## config.mk

```make
export PLATFORM = asap7
export DESIGN_NAME = seq_fifo_8x8b_rf_ctrl
export DESIGN_NICKNAME = d
export VERILOG_FILES = /design/src/rtl/seq_fifo_pkg.sv /design/src/rtl/seq_ptr_wrap.sv /design/src/rtl/seq_fifo_8x8b_rf_ctrl.sv
export SDC_FILE = /design/constraint.sdc
export NUM_CORES = 1
export LEC_CHECK = 0
export ABC_AREA = 1
export BUFFER_PORTS_ARGS = -buffer_cell BUFx4_ASAP7_75t_R
export CELL_PAD_IN_SITES_DETAIL_PLACEMENT = 0
export CELL_PAD_IN_SITES_GLOBAL_PLACEMENT = 2
export CORE_UTILIZATION = 25
export CORNER = TC
export CTS_CLUSTER_SIZE = 20
export DETAILED_ROUTE_END_ITERATION = 7
export PLACE_DENSITY = 0.85
export SLEW_MARGIN = 20
export SYNTH_ARGS = -nofsm -noshare
export SYNTH_HDL_FRONTEND = slang
export SYNTH_SLANG_ARGS = --single-unit
```

## constraint.sdc

```tcl
# times in ps, capacitances in fF
create_clock -name clk -period 310 [get_ports clk]
set_input_delay 62 -clock clk [delete_from_list [all_inputs] [get_ports clk]]
set_output_delay 62 -clock clk [all_outputs]
set_load 2 [all_outputs]
```

## src/rtl/seq_fifo_pkg.sv

```systemverilog
// Shared sizes and types for the register-file-backed queue controller.
// Imported by the pointer sub-module and the controller top.
package seq_fifo_pkg;
  localparam int NENTRIES = 8;
  localparam int NBITS    = 8;
  localparam int ADDR_W   = 3;
  localparam int CNT_W    = 4;

  typedef logic [ADDR_W-1:0] addr_t;
  typedef logic [CNT_W-1:0]  cnt_t;
endpackage

```

## src/rtl/seq_ptr_wrap.sv

```systemverilog
// Wrapping queue pointer: register, increment enable, natural wrap.
// Ports: clk, reset_n (async, low), inc, ptr.
module seq_ptr_wrap
  import seq_fifo_pkg::*;
(
  input  logic  clk,
  input  logic  reset_n,
  input  logic  inc,
  output addr_t ptr
);

  always_ff @(posedge clk or negedge reset_n) begin
    if (!reset_n) begin
      ptr <= '0;
    end else if (inc) begin
      ptr <= ptr + addr_t'(1);
    end
  end

endmodule

```

## src/rtl/seq_fifo_8x8b_rf_ctrl.sv

```systemverilog
// Queue controller over an external 1R/1W register file with forwarding.
// Ports: enq/deq val-rdy streams, rf read/write ports, count, flags.
module seq_fifo_8x8b_rf_ctrl
  import seq_fifo_pkg::*;
#(
  parameter int NBITS        = seq_fifo_pkg::NBITS,
  parameter int NENTRIES     = seq_fifo_pkg::NENTRIES,
  parameter int AFULL_THRESH = 6
) (
  input  logic              clk,
  input  logic              reset_n,
  input  logic              enq_val,
  output logic              enq_rdy,
  input  logic [NBITS-1:0]  enq_msg,
  output logic              deq_val,
  input  logic              deq_rdy,
  output logic [NBITS-1:0]  deq_msg,
  output logic [ADDR_W-1:0] rf_read_addr,
  input  logic [NBITS-1:0]  rf_read_data,
  output logic              rf_write_en,
  output logic [ADDR_W-1:0] rf_write_addr,
  output logic [NBITS-1:0]  rf_write_data,
  output logic [CNT_W-1:0]  count,
  output logic              almost_full,
  output logic              err_ovf,
  output logic              err_unf
);

  logic  enq_fire;
  logic  deq_fire;
  cnt_t  count_nxt;
  addr_t head;
  addr_t tail;

  // enq_rdy looks only at count, never at deq_rdy
  assign enq_rdy  = (count != cnt_t'(NENTRIES));
  assign deq_val  = (count != '0);
  assign enq_fire = enq_val & enq_rdy;
  assign deq_fire = deq_val & deq_rdy;

  assign deq_msg       = rf_read_data;
  assign rf_read_addr  = head;
  assign rf_write_addr = tail;
  assign rf_write_en   = enq_fire;
  assign rf_write_data = enq_msg;

  seq_ptr_wrap u_head (
    .clk     (clk),
    .reset_n (reset_n),
    .inc     (deq_fire),
    .ptr     (head)
  );

  seq_ptr_wrap u_tail (
    .clk     (clk),
    .reset_n (reset_n),
    .inc     (enq_fire),
    .ptr     (tail)
  );

  always_comb begin
    count_nxt = count + cnt_t'(enq_fire) - cnt_t'(deq_fire);
  end

  always_ff @(posedge clk or negedge reset_n) begin
    if (!reset_n) begin
      count       <= '0;
      almost_full <= 1'b0;
      err_ovf     <= 1'b0;
      err_unf     <= 1'b0;
    end else begin
      count       <= count_nxt;
      // registered from next count so it moves with count
      almost_full <= (count_nxt >= cnt_t'(AFULL_THRESH));
      err_ovf     <= err_ovf | (enq_val & ~enq_rdy);
      err_unf     <= err_unf | (deq_rdy & ~deq_val);
    end
  end

endmodule

```

### Yosys cells after proc, flatten, opt, wreduce, memory -nomap -nowiden

Cells that the tools add are included.

| storage, ports and cells | value |
|---|---|
| register bits | 13 |
| bits of input ports | 20 |
| output and inout bits | 32 |
| word-level logic and storage cells | 21 |

| cells by class | value |
|---|---|
| $add $sub $neg | 4 |
| magnitude comparators | 1 |
| equality and inequality tests | 1 |
| bitwise gates (word level) | 8 |
| reductions and logical operators | 1 |

Operators with widths:

| operator | number |
|---|---|
| $add 3x1->3 const B | 2 |
| $add 4x1->4 | 1 |
| $and 1x1->1 | 4 |
| $ge 4x3->1 const B | 1 |
| $ne 4x4->1 const B | 1 |
| $reduce_bool 4->1 | 1 |
| $sub 4x1->4 | 1 |
| $not 1->1 | 2 |
| $or 1x1->1 | 2 |

### Longest topological paths before layout

Gate-level depths: netlist (run 1).

| logic depth | value |
|---|---|
| word-level depth | 5 |
| depth in mapped cells | 9 |
| gate-level depth less buffers | 8 |

### Hierarchy

From an unflattened synthesis (run 1), not the netlist that was laid out.

| unflattened totals | value |
|---|---|
| cell total of the unflattened synthesis | 92 |
| area, all modules | 12.743 µm² |

By module, submodules not included:

| module | instances | cells an instance | area each (µm²) | sequential area each (µm²) |
|---|---|---|---|---|
| seq_fifo_8x8b_rf_ctrl | 1 | 66 | 8.281 | 2.654 |
| seq_ptr_wrap | 2 | 13 | 2.231 | 1.137 |

### Worst setup path after synthesis (run 1)

No wires, ideal clock.

| path | value |
|---|---|
| path kind | flip-flop to flip-flop |
| from | register count[0] |
| to | register almost_full |
| library setup time | 25.0 ps |
| arrival | 265.7 ps |
| required time | 285.0 ps |
| path slack | 19.3 ps |
| cell stages (with the launch flop) | 8 |
| path buffers | 0 |
| clock period less this slack | 290.7 ps |
| path through | DFFASRHQNx1 -> NAND2x2 -> OAI21x1 -> NOR2x2 -> OAI21x1 -> FAx1 -> NAND2x1 -> OAI21x1 |

| between the ends | value |
|---|---|
| longest elaborated chain between the ends | 5 |
| elaborated cells on any way between the ends | 7 |
| those cells by class | add/sub (2); order compare (1); eq/ne (1); bitwise (2); reduce/logical (1) |

Ends and longest elaborated chain:

| element | line | source |
|---|---|---|
| start: declaration | seq_fifo_8x8b_rf_ctrl.sv:23 | `output logic [CNT_W-1:0] count,` |
| start signal: assignment | seq_fifo_8x8b_rf_ctrl.sv:72 | `count <= count_nxt;` |
| $ne 4x4->1 | seq_fifo_8x8b_rf_ctrl.sv:36 | `assign enq_rdy = (count != cnt_t'(NENTRIES));` |
| $and 1x1->1 | seq_fifo_8x8b_rf_ctrl.sv:38 | `assign enq_fire = enq_val & enq_rdy;` |
| $add 4x1->4 | seq_fifo_8x8b_rf_ctrl.sv:62 | `count_nxt = count + cnt_t'(enq_fire) - cnt_t'(deq_fire);` |
| $sub 4x1->4 * | seq_fifo_8x8b_rf_ctrl.sv:62 |  |
| via count_nxt[1] | seq_fifo_8x8b_rf_ctrl.sv:31 | `cnt_t count_nxt;` |
| $ge 4x3->1 * | seq_fifo_8x8b_rf_ctrl.sv:74 | `almost_full <= (count_nxt >= cnt_t'(AFULL_THRESH));` |
| end signal: assignment | seq_fifo_8x8b_rf_ctrl.sv:74 |  |
| end: declaration | seq_fifo_8x8b_rf_ctrl.sv:24 | `output logic almost_full,` |

The timed path passes the listed nets; every way through them passes the cells marked *.
A chain may end at the register's enable or synchronous reset.

### Worst setup path in the final report (run 1)

| path | value |
|---|---|
| from | register count[3] |
| to | output rf_write_en |

| between the ends | value |
|---|---|
| longest elaborated chain between the ends | 2 |

Ends and longest elaborated chain:

| element | line | source |
|---|---|---|
| $ne 4x4->1 | seq_fifo_8x8b_rf_ctrl.sv:36 |  |
| $and 1x1->1 | seq_fifo_8x8b_rf_ctrl.sv:38 |  |
| end: declaration | seq_fifo_8x8b_rf_ctrl.sv:20 | `output logic rf_write_en,` |

Every way passes these cells.

==> flow_results.org, run 1 <==
** Synth
- After synthesis the netlist holds a flip-flop and latch count of 13.
- Sequential share of the synthesized area :: 41.1%
- Total standard cell area after synthesis :: around 12 um^2
- The biggest area contributor in the post-synthesis netlist is DFFASRHQNx1.
- Cells after Synth :: 87
- Of the post-synthesis cell area, the dominant cell type holds 41.1%.
- Synthesized area per cell :: 0.138 um^2
- Yosys warning total :: 1
- Leading post-synthesis cells by cell area :: DFFASRHQNx1 41%, XOR2x2 13%, BUFx2 9.7%
- The netlist uses 21 different library cells.

** Power
- Relative contribution of combinational cells to total power :: 63.8%
- Across the VDD grid, the largest voltage drop is 3110 uV.
- Switching share of power :: 40.2%
- Part of the total power dissipated in sequential elements :: 28.9%
- For this design the ratio of total power to cell area is ~26000 nW/um^2.
- Clk pwr share :: approximately 7.3%
- For this design the static power due to leakage is about 9.6 nW.
- Cell internal power dissipation :: 0.235 mW
- Net switching power :: 0.158 mW

** STA
- Across the routed clock network, the largest skew measured is 2.77 ps.
- Maximum frequency from static timing analysis :: 3330 MHz
- Max-slew violation count :: 0
- For the final routed database, the setup TNS stands at 0 ps.
- Post-layout min period :: 300 ps
- Final setup violation count :: 0
- Slew at the pin closest to its max-slew limit :: 64.5 ps
- Relative slew slack :: 79.8%
- Final Cycle Share :: around 97%
- Setup repair after global routing missed its margin :: no
- The number of failing hold endpoints at the final stage was 0.

** Floorplan
- From left edge to right edge, the die measures 8.93 um.
- CORE AREA :: approximately 46 um^2
- Overall die height :: between 8 and 9 um
- The initial utilization of the core area, before any placement, comes to 25.9%.
- The floorplan has 25 rows.
- Die Area :: 79.7 um^2
- Pin placement for this block handled 52 I/O pins.

** Global routing
- Global-route total usage across every layer :: 3.48%
- Entering global routing, the biggest net connects 14 pins.
- The first global-routing pass estimated 334 um of wire.
- The via count of the first global-routing pass was just over 700.
- Total grt overflow :: 0

** Place
- Port Buffer Count :: 19
- Once placement finished, the instance area stood at 14.8 um^2.
- Count of placed standard cells including taps :: 154
- Summed over all nets, the half-perimeter wirelength after detailed placement is roughly 180 um.
- Final estimated routing congestion in global placement :: 0.488

** Setup path
- Startpoint type of the worst setup path :: flop
- For this run, the slowest stage of the critical path takes 87 ps.
- The worst setup path is of the reg -> out kind.
- Cell family with most CP delay :: flip-flops
- Chain of cells forming the critical path :: INVx3, NAND2x1, OA21x2, BUFx3, BUFx4
- Critical path capture point type :: output pin
- Worst path arrival time :: 238 ps
- Along the worst path, the maximum fanout reaches 6.
- Cell type of the slowest stage on the worst timing path :: DFFASRHQNx1
- At the worst endpoint, the required time is 248 ps.
- The number of buffers and inverters on the critical path is 3.

** Detailed routing
- The first detailed-routing pass ran for 2 iterations.
- After detailed routing, the average wire length per cell comes to 1.33 um.
- Final antenna-violating net count :: 0
- DRC marker count from the first detailed-route iteration :: 1
- Number of vias per cell after detailed routing :: 4.44
- DRC :: 0
- For this block, the routed nets add up to approximately 210 um of wire.
- The routed layout has 706 vias.

** CTS
- Buffer depth of the longest clock path :: 2
- Clock-pin slew was measured on the worst setup and hold paths at 24 ps.
- CTS tree :: done
- CTS built an H-tree with a depth of 1.
- Postcts setup bufs :: 1
- Post-cts sizing count :: 0
- Clock Root Buffer :: BUFx2
- CTS sink count :: 13
- Number of buffers inserted during clock tree synthesis :: 3
- Clock latency of the later-clocked register in the worst-skew pair :: 41 ps
- CTS Hold Bufs :: 0

** Job
- Max-cap violations in this run came to 0.

** Layout
- Number of cells in the finished layout apart from fillers :: 159
- Fillers :: 227
- With fillers left out, the area of the finished cells amounts to 15.2 um^2.
- Post-layout nets :: 131
- Relative area change from synthesis to final layout :: 26.9%
- 0 antenna diodes ended up in the layout.
- Of the cells placed in the final design, the portion with a size suffix greater than 1 is a little over two fifths.

** Outcome
- Status :: completed

** Min path
- The min-delay analysis places its worst path in the category in -> async.
==> per-layer routing <==
layer  wire (um)  up-vias  track usage (%)
M1             -      266                -
M2            67      368             6.15
M3            98       25             6.94
M4            27       37             1.99
M5            17       10             1.76
M6             2        0            0.422
M7             0        -                0
==> logic make-up after synthesis <==
family | after synthesis | synth area share [%]
xor gates and xnor gates | 11 | 14.7
other | 1 | 0.365
adders and majority gates | 1 | 1.70
buffers and inverters | 35 | 18.3
DFF | 13 | 41.1
AOI/OAI and AO/OA | 10 | 9.11
and+or+nand+nor | 16 | 14.7
==> through the flow <==
step / hold slack [ps] / util (%) / total power, mW / setup slack (ps)
2_1_floorplan: 40.8 / - / 0.305 / 19.3
3_3_place_gp: 67.6 / 32.1 / 0.364 / 38.3
3_5_place_dp: 68.1 / 32.1 / 0.366 / 32.9
4_1_cts: 17.7 / 32.9 / 0.399 / 8.13
5_1_grt: 16.2 / 32.9 / 0.410 / 0.0774
6_report: 18.7 / 32.9 / 0.394 / 9.54
==> placed cells by master, fill, tap and decap left out <==
cell,Yosys,routed
OA21x2,1,1
DFFASRHQNx1,13,13
BUFx2,16,4
XNOR2x2,1,1
AOI21x1,2,2
OR3x1,1,1
BUFx4,0,19
NAND2x2,2,2
NAND3x1,1,1
INVx3,1,1
FAx1,1,1
NOR2x2,3,3
NAND2x1,4,4
INVx1,16,16
AND3x1,1,1
AO21x1,2,2
NOR2x1,4,4
XOR2x2,10,10
BUFx3,0,5
TIEHIx1,1,13
OAI21x1,5,5
==> worst reg2reg max path, stage delays in order (launching register included) <==
cell and delay, ps:
DFFASRHQNx1 85, NAND2x2 18, OAI21x1 23, NOR2x2 19, OAI21x1 22, FAx1 63
NAND2x1 28, OAI21x1 14
==> layout make-up <==
cell class	instances	area [um^2]	area share (%)
sequential	13	4.93	32.4
multi-input combinational	38	4.83	31.7
timing repair buffer	24	2.38	15.6
tap	50	1.46	9.58
inverter	17	0.773	5.08
tie	13	0.569	3.74
clock buffer	4	0.292	1.92
==> cells in the mapped netlist (all sizes together) <==
cell type  count
BUF           18
DFFASRHQN     13
XOR2          10
XNOR2          1
AND3           1
INV           17
AOI21          2
AO21           2
OAI21          5
NOR2           7
NAND3          1
OR3            1
OA21           1
FA             1
TIEHI          1
NAND2          6
==> sequential cells by signal, indices dropped and copies added, names as in the netlist <==
name	count
almost_full	1
count	4
err_ovf	1
err_unf	1
u_head.ptr	3
u_tail.ptr	3
==> worst paths after layout <==
kind                          start            end  slack (ps)  cells after the start
min                         reset_n        err_unf          19                      1
max reg2reg                count[3]    almost_full          36                      7
max                        count[3]    rf_write_en          10                      5
min reg2reg                 err_unf        err_unf          67                      2
min in group clk            enq_val        err_ovf          46                      2
max in group asynchronous   reset_n  u_head.ptr[0]         276                      1
==> power groups by stage <==
| stage | Sequential (mW) | Clock [mW] | Combinational (mW) |
|---|---|---|---|
| 2_1_floorplan | 0.115 | 0 | 0.190 |
| 3_3_place_gp | 0.117 | 0 | 0.247 |
| 3_5_place_dp | 0.118 | 0 | 0.249 |
| 4_1_cts | 0.114 | 0.0296 | 0.255 |
| 5_1_grt | 0.116 | 0.0313 | 0.263 |
| 6_report | 0.114 | 0.0288 | 0.251 |
Power figures use the tool's default switching activity.
==> inputs of run 2 (changes only) <==
ABC_AREA = unset   (was 1)
PLACE_DENSITY = 0.86   (was 0.85)
==> run 2 against run 1 <==
Compared with the run above: sequential share of layout area increased by 2.0 points; sequential power decreased by 6%; worst setup slack improved by 3.5 ps; count of clock-buffer cells in the layout unchanged.
==> flow_results.org, run 2 <==
** STA
- Post-Route Setup TNS :: 0 ps (unchanged)
- The final hold slack was 17.7 ps (-1.00 ps).
- Final setup violation count :: 0 (unchanged)
- Post-layout min period :: 297 ps (-3.51 ps)
- Max-slew violation count :: 0 (unchanged)
- The maximum achievable frequency was 3370 MHz (+1.2%).
- The number of failing hold endpoints at the final stage came to 0 (unchanged).
- The worst clock skew on the final layout came to 2.84 ps (+0.0768 ps).
- Slew at the pin closest to its max-slew limit :: 59.9 ps (-4.66 ps)
- Setup repair after global routing left no endpoint under its margin.
- Final Cycle Share :: 95.8% (-1.1 points)
- Slack of the critical path :: 13.1 ps (+3.51 ps)
- Relative slew slack :: 81.3% (+1.5 points)

** Detailed routing
- The initial detailed-routing violation count is 8 (+7).
- Total detailed-routing wirelength :: 193 um (-9.0%)
- The total number of vias is 689 (-2.4%).
- DRC :: 0 (unchanged)
- The length of the first detailed-routing pass in iterations came to 2 (unchanged).
- Final antenna-violating net count :: 0 (unchanged)
- Number of vias per cell after detailed routing :: 4.62 (+4.1%)
- The mean routed wirelength per cell came to 1.30 um (-2.9%).

** Floorplan
- # rows :: 24 (-4.0%)
- CORE AREA :: 43.7 um^2 (-5.5%)
- The die boundary width was 8.80 um (-1.4%).
- Effective utilization at floorplan :: 26.5% (+0.55 points)
- Boundary Pins :: 52 (unchanged)
- The die footprint is 77.5 um^2 (-2.8%).
- The chip height was 8.80 um (-1.4%).

** Synth
- Synthesized area per cell :: 0.139 um^2 (+1.1%)
- Yosys warning total :: 1 (unchanged)
- The cell count after synthesis came to 83 (-4.6%).
- Top cell type by total area after synthesis :: DFFASRHQNx1
- By count the netlist is led by 17 x BUFx2, 15 x INVx1, 13 x DFFASRHQNx1, 4 x XNOR2x1, 3 x BUFx6f.
- The number of distinct library cell variants in the gate-level netlist after synthesis is 27 (+29%).
- Primary flip-flop cell chosen by synthesis mapping :: DFFASRHQNx1
- Area fraction of the dominant cell type after synthesis :: 42.6% (+1.5 points)
- The async set or reset register ratio after synthesis is 100% (unchanged).
- Number of register bits inferred by synthesis :: 13 (unchanged)
- The sequential share of the synthesized area was 42.6% (+1.5 points).
- The most common cell in the synthesized netlist is BUFx2.
- Total standard cell area after synthesis :: 11.6 um^2 (-3.5%)
- Sorting the synthesized cells by area gives the leading types as DFFASRHQNx1 43%, BUFx2 11%, XNOR2x1 6.0%.

** Place
- The count of buffers inserted at the top-level ports came to 19 (unchanged).
- The placement-stage worst setup slack came to 25.4 ps (-7.49 ps).
- Final estimated routing congestion in global placement :: 0.499 (+2.3%)
- Placed wire-length estimate after detailed placement :: 160 um (-12%)

** Layout
- Most flops, register :: count
- Most common library cell in the layout ignoring fill and taps :: BUFx4
- Ant diodes :: 0 (unchanged)
- The flip-flop count of the largest register, all copies and words added is 4 (unchanged).
- Relative to the synthesized area, the layout overhead comes to 23.7%.
- Fraction of final layout cells sized beyond drive strength 1 :: 36.6% (-5.6 points)
- The number of inserted filler cells in the final layout was 205 (-9.7%).
- Leaving out fill and tap cells, the most frequent cells in the layout are 19 x BUFx4, 15 x INVx1, 13 x DFFASRHQNx1, 13 x TIEHIx1.
- The net count of the finished layout was 123 (-6.1%).
- Registers with the highest flip-flop counts :: count x4, u_head.ptr x3, u_tail.ptr x3

** CTS
- The total number of H-tree levels came to 1 (unchanged).
- The post-CTS setup repair buffer count came to 0 (-1).
- Number of buffers inserted during clock tree synthesis :: 3 (unchanged)
- The clock latency at the later pin of the worst-skew pair was 41 ps (about the same).
- CTS Hold Bufs :: 0 (unchanged)
- Post-cts sizing count :: 0 (unchanged)
- The clock sink total came to 13 (unchanged).
- TritonCTS built the clock tree.
- The number of buffers between clock root and the deepest sink was 2 (unchanged).
- The cell sitting at the root of the clock tree is a BUFx2.
- The register clock-pin slew on the reported worst setup and hold paths came to 23 ps (about the same).

** Setup path
- Capture instance of the worst register-to-register path :: almost_full
- Cell type of the slowest stage on the worst timing path :: DFFASRHQNx1
- The number of cells on the worst reg-to-reg path is 6 (-1).
- Walking the worst path, the cells encountered are NAND3x1, OA21x2, BUFx4.
- Slack of the worst reg-to-reg path :: 22 ps (-14 ps)
- The worst setup path is captured at an output pin.
- Startpoint type of the worst setup path :: flop
- Critical Path Start :: count[0]
- The required time reported for the critical path endpoint was 248 ps (about the same).
- Slowest Stage Delay on Critical Path :: 83 ps (-4 ps)
- Worst path arrival time :: 235 ps (-4 ps)
- In this run the critical register-to-register path is launched from count[0].
- Following the worst setup path forward leads to its endpoint at rf_write_en.
- The critical-path maximum fanout came to 6 (unchanged).
- By startpoint and endpoint, the worst setup path is classified as reg -> out.

** Global routing
- The via count of the first global-routing pass is 617 (-15%).
- Largest net degree at the start of global routing :: 14 (unchanged)
- Wire length of the first global-routing pass :: 310 um (-7.2%)
- The global route total overflow is 0 (unchanged).
- The overall routing resource usage came to 3.24% (-0.24 points).

** Power
- The cell leakage power was 9.32 nW (-3.2%).
- The switching power was 0.117 mW (-26%).
- The power share of the clock group is 9.2% (+1.9 points).
- Cell internal power dissipation :: 0.193 mW (-18%)
- Total power divided by cell area :: 21600 nW/um^2 (-16%)
- Switching share of power :: 37.7% (-2.6 points)
- Max VDD drop :: 3040 uV (-2.2%)
- Part of the total power dissipated in sequential elements :: 34.5% (+5.6 points)
- The combinational share of power came to 56.3% (-7.5 points).

** Min path
- The path class of the tightest hold or removal check is in -> async.

** Outcome
- Status :: completed

** Job
- Max_cap viols :: 0 (unchanged)
==> run 2: worst min path at each step <==
| stage | slack [ps] | cells past startpoint | end | start |
|---|---|---|---|---|
| floorplan | 41 | 0 | almost_full | reset_n |
| global placement | 55 | 1 | err_ovf | err_ovf |
| detailed placement | 56 | 1 | err_ovf | err_ovf |
| CTS | 18 | 1 | err_unf | reset_n |
| global route | 17 | 1 | err_unf | reset_n |
| finish | 18 | 1 | err_unf | reset_n |
==> run 2: kinds of logic after synthesis <==
group | Yosys count | synth area share, %
AO/OA/AOI/OAI | 10 | 10.5
XOR/XNOR | 9 | 13.2
adder cells (fa/ha/maj) | 1 | 1.76
buffers and inverters | 36 | 20.7
flip-flops | 13 | 42.6
other | 1 | 0.378
AND/OR/NAND/NOR | 13 | 11.0
==> run 2: critical path: cells and delay by family (launching register included) <==
kind / cells / cell delay [ps]
buf+inv: 1 / 31
compound gates: 1 / 39
simple gates: 1 / 39
flops: 1 / 83
==> run 2: final cells by class <==
type	count	area (um^2)	area share, %
inverter	16	0.714	4.99
clock buffer	4	0.292	2.04
tap	48	1.40	9.78
sequential	13	4.93	34.4
multi-input combinational	33	4.21	29.4
timing repair buffer	22	2.20	15.4
tie	13	0.569	3.97
==> run 2: power groups by stage <==
stage               logic, mW  registers (mW)  clock network (mW)
floorplan               0.135           0.104                   0
finish                  0.174           0.107              0.0285
CTS                     0.177           0.107              0.0293
detailed placement      0.176           0.109                   0
global route            0.183           0.109              0.0306
global placement        0.176           0.109                   0
==> run 2: per-layer routing <==
layer / wire length (um) / up-vias / track usage [%]
M1: - / 251 / -
M6: 0 / 0 / 0.432
M4: 30 / 33 / 3.16
M2: 81 / 356 / 7.18
M7: 0 / - / 0
M3: 69 / 41 / 4.47
M5: 10 / 8 / 1.23
==> run 2: metrics by stage <==
step	area (um^2)	util, %	std cells	total power [mW]
floorplan	12.1	-	95	0.239
global placement	14.0	32.1	145	0.284
detailed placement	14.0	32.1	145	0.285
CTS	14.3	32.7	149	0.313
global route	14.3	32.7	149	0.322
finish	14.3	32.7	149	0.310
==> inputs of run 3 (changes only) <==
SETUP_SLACK_MARGIN = 30.0   (was unset)
==> run 3 against run 2 <==
Compared with the run above: power grew 9.2%; sequential share of layout area shrank 2.0 points; largest cell class unchanged; clock skew shrank 0.062 ps; clock power is essentially flat; first-iteration DRC count grew 130%; flip-flop and latch count is the same.
==> flow_results.org, run 3 (synthesis results as in run 2) <==
** Outcome
- The flow ran to the end, and the final reports show no timing, DRC or antenna violations.

** Setup path
- The endpoint identified for the worst register-to-register timing path is almost_full.
- The setup path with the least slack is of type reg -> reg.
- Required arrival time at the worst endpoint :: 346 ps (+98 ps)
- The setup slack of the worst register-to-register path is 35 ps (+13 ps).
- FF-to-FF path depth :: 6 (unchanged)
- Highest fanout seen on the critical path :: 4 (-2)
- The worst register-to-register path begins at count[0].
- STA classifies the critical path endpoint as a flop.
- The data arrival time of the worst path came to 311 ps (+76 ps).
- Startpoint type of the worst setup path :: flop

** STA
- Slack of the critical path :: 34.7 ps (+21.6 ps)
- Final setup violation count :: 0 (unchanged)
- Slew at the pin closest to its max-slew limit :: 54.2 ps (-5.72 ps)
- The accumulated negative setup slack came to 0 ps (unchanged).
- Number of endpoints with negative hold slack in the final report :: 0 (unchanged)
- The maximum achievable frequency was 3630 MHz (+7.8%).
- The relative slew slack is 83.1% (+1.8 points).
- Setup clock skew after layout :: 2.78 ps (-0.0623 ps)
- Max-slew violation count :: 0 (unchanged)
- Post-layout min period :: 275 ps (-21.6 ps)
- Setup repair after global routing missed its margin :: no
- Final Hold Slack :: 17.7 ps (-0.0211 ps)
- Final Cycle Share :: 88.8% (-7.0 points)

** Detailed routing
- The total routed wirelength came to 213 um (+10%).
- DRC :: 0 (unchanged)
- Total via count after detailed routing :: 753 (+9.3%)
- Detail Route M3 WL :: 88 um (+28%)
- WL M4 :: 30 um (unchanged)
- Final antenna-violating net count :: 0 (unchanged)
- DRC marker count from the first detailed-route iteration :: 18 (+10)
- M2 layer wirelength in the final routing :: 83 um (+2.5%)
- The mean routed wirelength per cell came to 1.34 um (+3.4%).
- The length of the first detailed-routing pass in iterations came to 2 (unchanged).
- Number of vias per cell after detailed routing :: 4.74 (+2.4%)

** Layout
- In the layout the commonest cells are 19 x BUFx4, 15 x INVx1, 13 x DFFASRHQNx1, 13 x TIEHIx1, 13 x BUFx3.
- The share of final-layout standard cells stronger than drive strength 1 came to 42.3% (+5.7 points).
- Registers with the highest flip-flop counts :: count x4, u_head.ptr x3, u_tail.ptr x3
- Post-layout nets :: 133 (+8.1%)
- Number of cells in the finished layout apart from fillers :: 159 (+6.7%)
- Final instance area :: 15.2 um^2 (+6.1%)
- The antenna diode instance count is 0 (unchanged).
- Most common library cell in the layout ignoring fill and taps :: BUFx4
- The post-layout utilization of the core is 34.7% (+2.0 points).
- Number of flip-flops in the largest register :: 4 (unchanged)
- Most flops, register :: count
- Relative area change from synthesis to final layout :: 31.2%

** Job
- Max_cap viols :: 0 (unchanged)

** Place
- The global placement routability congestion is 0.499 (unchanged).
- The standard cell area after detailed placement came to 14.0 um^2 (unchanged).
- Placed wire-length estimate after detailed placement :: 160 um (unchanged)
- Count of placed standard cells including taps :: 145 (unchanged)
- Port Buffer Count :: 19 (unchanged)
- Worst slack at placement :: 25.4 ps (unchanged)

** Global routing
- Wire length of the first global-routing pass :: 324 um (+4.5%)
- Largest net degree at the start of global routing :: 14 (unchanged)
- Total grt overflow :: 0 (unchanged)
- Number of global-route vias before repair :: 660 (+7.0%)
- Global-route total usage across every layer :: 3.38% (+0.14 points)

** CTS
- Clock latency of the later-clocked register in the worst-skew pair :: 41 ps (about the same)
- CTS sink count :: 13 (unchanged)
- CTS tree :: done
- The number of resized instances in the post-cts repair step is 0 (unchanged).
- Buffer depth of the longest clock path :: 2 (unchanged)
- The number of buffers created by CTS is 3 (unchanged).
- The tree is rooted in a BUFx2.
- CTS Hold Bufs :: 0 (unchanged)
- The register clock-pin slew on the reported worst setup and hold paths was 23 ps (about the same).
- Deepest level of the CTS H-tree :: 1 (unchanged)

** Floorplan
- Boundary Pins :: 52 (unchanged)
- The starting density of the core is 26.5% (unchanged).
- Die width :: 8.80 um (unchanged)
- Die Area :: 77.5 um^2 (unchanged)
- Overall die height :: 8.80 um (unchanged)
- The number of standard-cell rows in the floorplan is 24 (unchanged).
- The core footprint was 43.7 um^2 (unchanged).

** Power
- Total design power :: 0.339 mW (+9.2%)
- Total power divided by cell area :: 22300 nW/um^2 (+2.9%)
- The maximum vdd drop was 3120 uV (+2.6%).
- The cell leakage power came to 10.5 nW (+13%).

** Min path
- Worst hold-check path type :: in -> async
run 3: cell types whose count changed in the layout (fill, tap and decap cells not counted):
cell   before  now
BUFx3       3   13
run 3: worst max path at each step:
stage          slack [ps]  startpoint     endpoint  depth (start not counted)
2_1_floorplan          31    count[0]  almost_full                          7
3_3_place_gp           33    count[0]  almost_full                          5
3_5_place_dp           25    count[0]  almost_full                          6
4_1_cts                32    count[0]  almost_full                          7
5_1_grt                30    count[0]  almost_full                          6
6_report               35    count[0]  almost_full                          6
run 3: report_power, final:
part           leakage (nW)  switching (mW)  internal (mW)
Combinational          7.90          0.0888          0.116
Clock                 0.273          0.0154         0.0131
Sequential             2.35          0.0199         0.0852
Total                  10.5           0.124          0.214
run 3: area by class of cell:
class                      instances  area [um^2]
timing repair buffer              32         3.08
tap                               48         1.40
tie                               13        0.569
inverter                          16        0.714
multi-input combinational         33         4.21
fill                             213         28.5
clock buffer                       4        0.292
sequential                        13         4.93
run 3: critical path, stage by stage, from the launching register on:
cell,delay [ps]
DFFASRHQNx1,75
BUFx3,29
XOR2x2,34
AOI21x1,12
NAND2x1,19
FAx1,57
AO32x1,42
run 3: what timing repair did:
item	4_1_cts	5_1_grt
hold endpoints to repair	0	0
setup buffers	6	4
endpoints found under the setup margin	4	2
pin swaps	2	3
run 3: layer usage:
| metal | GRT usage (%) | share of wire [%] | vias to the layer above |
|---|---|---|---|
| M7 | 0 | 0 | - |
| M6 | 0.432 | 0 | 0 |
| M5 | 1.23 | 4.7 | 8 |
| M4 | 3.16 | 14 | 33 |
| M3 | 5.04 | 41 | 39 |
| M2 | 7.23 | 39 | 404 |
| M1 | - | - | 269 |
